===== src/rtl/rrc_pkg.sv =====
// Shared types and constants for the folded root-raised-cosine FIR controller.
package rrc_pkg;

  localparam int COEFF = 33;  // taps, also depth of the sample ring
  localparam int DW    = 16;  // sample / coefficient width
  localparam int AW    = 32;  // accumulator / result width
  localparam int SHIFT = 8;   // output arithmetic right shift
  localparam int IW    = 6;   // width of tap indices and ring pointers

  localparam logic [IW-1:0] NTAP = IW'(COEFF);

  typedef logic signed [DW-1:0] sample_t;
  typedef logic signed [DW-1:0] coeff_t;
  typedef logic signed [AW-1:0] acc_t;

  typedef enum logic [1:0] {
    IDLE = 2'd0,
    MAC  = 2'd1,
    OUT  = 2'd2
  } state_t;

  // Ring position of sample x[n-k] when x[n] sits at base: (base - k) mod COEFF.
  function automatic logic [IW-1:0] tap_index(input logic [IW-1:0] base,
                                              input logic [IW-1:0] k);
    if (base >= k) return base - k;
    else           return base + NTAP - k;
  endfunction

endpackage


===== src/rtl/rrc_mac_unit.sv =====
// Shared multiply-accumulate: one signed DWxDW product per clock added into
// a wrapping AW-bit accumulator. sum_o is the value the accumulator takes on
// the next enabled edge, so the caller can capture the final sum directly.
module rrc_mac_unit
  import rrc_pkg::*;
(
  input  logic    clk,
  input  logic    rst,
  input  logic    clr_i,
  input  logic    en_i,
  input  coeff_t  coeff_i,
  input  sample_t sample_i,
  output acc_t    sum_o
);

  logic signed [2*DW-1:0] prod;
  acc_t                   acc_q;

  assign prod  = coeff_i * sample_i;
  assign sum_o = acc_q + acc_t'(prod);

  // Accumulator register: clear starts a new output, enable adds one tap.
  always_ff @(posedge clk or posedge rst) begin
    if (rst)        acc_q <= '0;
    else if (clr_i) acc_q <= '0;
    else if (en_i)  acc_q <= sum_o;
  end

endmodule


===== src/rtl/rrc_mac_scheduler.sv =====
// Folded RRC FIR controller. A sample is accepted in IDLE, COEFF taps are
// walked one per clock in MAC, and the shifted result is held in OUT until
// the consumer takes it.
// Handshake: a transfer happens on a rising edge where valid and ready are
// both high; valid, once raised, holds with its data stable until that edge.
module rrc_mac_scheduler
  import rrc_pkg::*;
(
  input  logic          clk,
  input  logic          rst,
  input  logic          in_valid,
  output logic          in_ready,
  input  logic [DW-1:0] din,
  output logic          out_valid,
  input  logic          out_ready,
  output logic [AW-1:0] dout,
  input  logic          cfg_we,
  input  logic [5:0]    cfg_addr,
  input  logic [DW-1:0] cfg_data,
  output logic          busy,
  output logic [1:0]    dbg_state
);

  state_t          state_q, state_d;
  logic [IW-1:0]   wp_q, base_q, k_q;
  sample_t         buf_q   [COEFF];
  coeff_t          coeff_q [COEFF];
  logic            out_valid_q;
  acc_t            dout_q;
  acc_t            mac_sum;

  logic            accept, last_tap, handshake, cfg_wr_ok;
  logic [IW-1:0]   wp_next, rd_idx;

  assign accept    = (state_q == IDLE) && in_valid;
  assign last_tap  = (state_q == MAC) && (k_q == NTAP - 1'b1);
  assign handshake = (state_q == OUT) && out_ready;
  assign cfg_wr_ok = (state_q == IDLE) && cfg_we && (cfg_addr < NTAP);
  assign wp_next   = (wp_q == NTAP - 1'b1) ? '0 : wp_q + 1'b1;
  assign rd_idx    = tap_index(base_q, k_q);

  assign in_ready  = (state_q == IDLE);
  assign busy      = (state_q != IDLE);
  assign out_valid = out_valid_q;
  assign dout      = dout_q;
  assign dbg_state = state_q;

  rrc_mac_unit u_mac (
    .clk      (clk),
    .rst      (rst),
    .clr_i    (accept),
    .en_i     (state_q == MAC),
    .coeff_i  (coeff_q[k_q]),
    .sample_i (buf_q[rd_idx]),
    .sum_o    (mac_sum)
  );

  // State register.
  always_ff @(posedge clk or posedge rst) begin
    if (rst) state_q <= IDLE;
    else     state_q <= state_d;
  end

  // Next state: IDLE -> MAC on accept, MAC -> OUT after the last tap,
  // OUT -> IDLE when the result is taken.
  always_comb begin
    state_d = state_q;
    unique case (state_q)
      IDLE:    if (accept)    state_d = MAC;
      MAC:     if (last_tap)  state_d = OUT;
      OUT:     if (handshake) state_d = IDLE;
      default: state_d = IDLE;
    endcase
  end

  // Datapath registers: coefficient file, sample ring, pointers and the
  // output holding register. The result is captured from the final MAC sum
  // so it is ready on the same edge the FSM enters OUT.
  always_ff @(posedge clk or posedge rst) begin
    if (rst) begin
      wp_q        <= '0;
      base_q      <= '0;
      k_q         <= '0;
      out_valid_q <= 1'b0;
      dout_q      <= '0;
      for (int i = 0; i < COEFF; i++) begin
        buf_q[i]   <= '0;
        coeff_q[i] <= '0;
      end
    end else begin
      if (cfg_wr_ok) coeff_q[cfg_addr] <= coeff_t'(cfg_data);
      if (accept) begin
        buf_q[wp_q] <= sample_t'(din);
        base_q      <= wp_q;
        wp_q        <= wp_next;
        k_q         <= '0;
      end else if (state_q == MAC) begin
        k_q <= k_q + 1'b1;
      end
      if (last_tap) begin
        out_valid_q <= 1'b1;
        dout_q      <= mac_sum >>> SHIFT;
      end else if (handshake) begin
        out_valid_q <= 1'b0;
      end
    end
  end

endmodule

===== config.mk =====
export PLATFORM = ihp-sg13g2
export DESIGN_NAME = rrc_mac_scheduler
export DESIGN_NICKNAME = d
export VERILOG_FILES = /design/src/rtl/rrc_pkg.sv /design/src/rtl/rrc_mac_unit.sv /design/src/rtl/rrc_mac_scheduler.sv
export SDC_FILE = /design/constraint.sdc
export NUM_CORES = 2
export LEC_CHECK = 0
export BUFFER_PORTS_ARGS = -buffer_cell sg13g2_buf_4
export CELL_PAD_IN_SITES_DETAIL_PLACEMENT = 1
export CELL_PAD_IN_SITES_GLOBAL_PLACEMENT = 1
export CORE_MARGIN = 35
export CORE_UTILIZATION = 40
export CTS_BUF_LIST = sg13g2_buf_2
export DETAILED_ROUTE_END_ITERATION = 6
export GPL_TIMING_DRIVEN = 0
export PLACE_DENSITY = 0.7
export SLEW_MARGIN = 5
export SYNTH_ARGS = -nofsm -noshare
export SYNTH_HDL_FRONTEND = slang
export SYNTH_SLANG_ARGS = --single-unit

===== constraint.sdc =====
create_clock -name clk -period 63.3 [get_ports clk]
set_clock_uncertainty 0.05 [all_clocks]
set_input_delay 3.165 -clock clk [delete_from_list [all_inputs] [get_ports clk]]
set_output_delay 3.165 -clock clk [all_outputs]
set_load 0.01 [all_outputs]

==> parameters.txt <==
Parameter                              Value

Run status
  Outcome    finished, violations left
  Violations in the final reports    max-fanout violations

Hold path
  Hold path start    dout[17]
  Worst hold-check path type    reg -> reg
  Worst hold path stage count    2

STA
  Timing-limited maximum frequency    84.6 MHz
  Worst setup margin    51.48 ns
  Setup tns final    0 ns
  Number of pins exceeding their max-slew limit in the final report    0
  Total setup violations reported at the end of the flow    0
  Relative slew slack    64.0%
  Setup repair after global routing missed its margin    false
  Minimum period implied by the final worst setup slack    11.82 ns
  Least-Margin Pin Slew    0.904 ns
  Max-fanout violation count    1
  Hold Violations, Final    0
  Final period utilization    about a fifth

Clock tree
  Total clock buffers created by CTS    approximately 350
  Clock slew seen by the registers of the worst setup and hold paths    roughly 0.060 ns
  H-tree depth reported by CTS    6
  Quantity of gates resized following cts    0
  Clk buf depth    4
  Buffer count from post-CTS setup fixing    0
  TritonCTS clock tree    done
  Hold-fix buffer count after cts    0
  Clk sinks    1133
  Clk Latency, worst-skew pair    1.00 ns
  Clk root buf    sg13g2_buf_2

Drt
  Count of antenna-violating nets left after detailed routing    0
  Avg Vias per Cell    7.33
  Initial drt markers    5255
  Routed vias    67400
  WL final    ~440000 microns
  Detailed-route wire length per cell    47.9 microns
  DR DRC count    0
  Number of detailed-routing iterations run before antenna repair    5

Setup path
  Reg2Reg Depth    59
  Critical path required time    between 60 and 70 ns
  CP Depth    59
  Data arrival time of the critical path    12.60 ns
  Worst setup path startpoint    k_q[0]
  Slowest cell on the critical path    sg13g2_nor4_1
  Critical Path Most Common Cell    sg13g2_xnor2_1
  Sort of element at the start of the critical path    flip-flop
  Reg-to-reg startpoint    k_q[0]
  Setup Crit Path Kind    reg -> reg
  Delay contributed by the slowest stage of the critical path    0.71 ns
  Worst-path fanout max    8
  R2r setup slk    51.48 ns
  Critical path capture point type    flip-flop
  Critical path buffers and inverters    24
  Largest delay contributor family on the critical path    buffers and inverters

Global routing
  Total global routing track utilization    12.9%
  Grt ovf    0
  Pin count of the biggest net entering global routing    17
  Vias in the first global route    slightly below 70000
  Antenna violations before repair    10
  Wire length of the first global-routing pass    612000 microns

Layout
  Antenna fix cells    0
  Commonest non-fill, non-tap cells in the layout    1436 x sg13g2_buf_1, 1147 x sg13g2_mux2_1, 1133 x sg13g2_dfrbpq_1, 675 x sg13g2_nand2_1, 592 x sg13g2_buf_2
  Area taken by flip-flops and latches    approximately 56000 sq um
  Area Overhead vs Synth    7.33%
  Final design utilization    43.3%
  Non-Filler Instances    ~9200
  Share of cells above drive strength 1    a little over 9%
  Number of nets in the finished design    between 9000 and 10000
  Multi-input logic area    about 69000 sq um
  Filler cell count in the final layout    23000
  Most common cell after layout, fill and taps aside    sg13g2_buf_1

Floorplanning
  Core area    about 340000 sq um
  Count of boundary I/O pins    80
  Row count    153
  Area enclosed by the die boundary    roughly 430000 sq um
  X dimension of the die    ~650 microns
  Die H    653 microns
  Number of tap instances    0
  Initial cell density of the core    about two fifths

Logic synthesis
  Count of unique library cells instantiated by Yosys    38
  Dominant cell type by area after synthesis    sg13g2_dfrbpq_1
  Largest cells by area after synthesis    sg13g2_dfrbpq_1 41%, sg13g2_mux2_1 15%, sg13g2_xnor2_1 4.7%
  Share of Yosys cell area claimed by the top area cell type    around two fifths
  Synth Net Count    7972
  Sequential share of the synthesized area    40.9%
  Cell count after synthesis    7929
  Post-synthesis instance area    136000 sq um
  Synth Area per Inst    between 15 and 20 sq um
  Number of synthesis warnings    1
  Count of state elements after synthesis    ~1100

Placement
  Hpwl dp    around 350000 microns
  Placed cell count    8654
  Worst slack, placed    around 51 ns
  IO Port Bufs    41
  Last weighted congestion value of the routability-driven placer    0.533

Run
  Number of max-capacitance violations reported    0
## final timing paths
check / end
min in group asynchronous: coeff_q[522]
worst min register to register: dout[17]
worst max-delay path: u_mac.acc_q[31]
worst min-delay path: dout[17]
max in group asynchronous: buf_q[440]
worst max register to register: u_mac.acc_q[31]
## cells in the mapped netlist
| cell type | count |
|---|---|
| sg13g2_a21o_1 | 143 |
| sg13g2_a21oi_1 | 366 |
| sg13g2_a21oi_2 | 7 |
| sg13g2_a221oi_1 | 186 |
| sg13g2_a22oi_1 | 149 |
| sg13g2_and2_1 | 94 |
| sg13g2_and3_1 | 40 |
| sg13g2_and4_1 | 43 |
| sg13g2_buf_1 | 752 |
| sg13g2_buf_16 | 2 |
| sg13g2_buf_2 | 195 |
| sg13g2_buf_4 | 119 |
| sg13g2_buf_8 | 52 |
| sg13g2_dfrbpq_1 | 1133 |
| sg13g2_inv_1 | 185 |
| sg13g2_inv_2 | 1 |
| sg13g2_mux2_1 | 1147 |
| sg13g2_mux4_1 | 162 |
| sg13g2_nand2_1 | 675 |
| sg13g2_nand2_2 | 2 |
| sg13g2_nand2b_1 | 110 |
| sg13g2_nand3_1 | 234 |
| sg13g2_nand3b_1 | 23 |
| sg13g2_nand4_1 | 112 |
| sg13g2_nor2_1 | 494 |
| sg13g2_nor2_2 | 2 |
| sg13g2_nor2b_1 | 48 |
| sg13g2_nor2b_2 | 2 |
| sg13g2_nor3_1 | 128 |
| sg13g2_nor3_2 | 7 |
| sg13g2_nor4_1 | 89 |
| sg13g2_nor4_2 | 6 |
| sg13g2_o21ai_1 | 520 |
| sg13g2_or2_1 | 50 |
| sg13g2_or3_1 | 38 |
| sg13g2_or4_1 | 26 |
| sg13g2_xnor2_1 | 443 |
| sg13g2_xor2_1 | 144 |
## per-stage QoR
step | cell area (sq um) | hold WS [ns]
CTS | 146000 | 0.249
detailed placement | 141000 | 0.232
global route | 146000 | 0.265
finish | 146000 | 0.244
floorplan | 136000 | 0.223
global placement | 136000 | 0.230
## area by class of cell
cell class,instances,area share (%)
Multi-Input combinational cell,5490,47.4
Sequential cell,1133,38.1
Buffer,1120,7.04
Timing Repair Buffer,725,3.81
Clock buffer,397,2.47
Inverter,186,0.695
Clock inverter,141,0.551
## flip-flops by register name (all words and copies together) (netlist names)
signal       count
base_q           6
coeff_q        528
out_valid        1
wp_q             6
dbg_state        2
buf_q          528
k_q              6
dout            24
u_mac.acc_q     32
## worst min-delay path, cell delays in order, from the launching register on
cell	delay, ns
sg13g2_dfrbpq_1	0.19
sg13g2_nand2_1	0.04
sg13g2_o21ai_1	0.04
## routing by layer
metal | part of all wire, % | wire length (microns) | track usage (%)
Metal2 | 46 | 201000 | 28.8
Metal3 | 45 | 199000 | 21.2
Metal4 | 8.2 | 36300 | 1.98
Metal5 | 0.91 | 4010 | 0.294
## kinds of logic after synthesis
family | count (synthesis) | share of synthesized area [%]
flops | 1133 | 40.9
mux | 1309 | 19.9
simple gates | 2223 | 14.2
xor+xnor | 587 | 6.27
compound gates | 1371 | 10.5
buf+inv | 1306 | 8.31
Power is not shown: default switching activity piles up to over one toggle a cycle in this logic, so the estimate is an artifact.
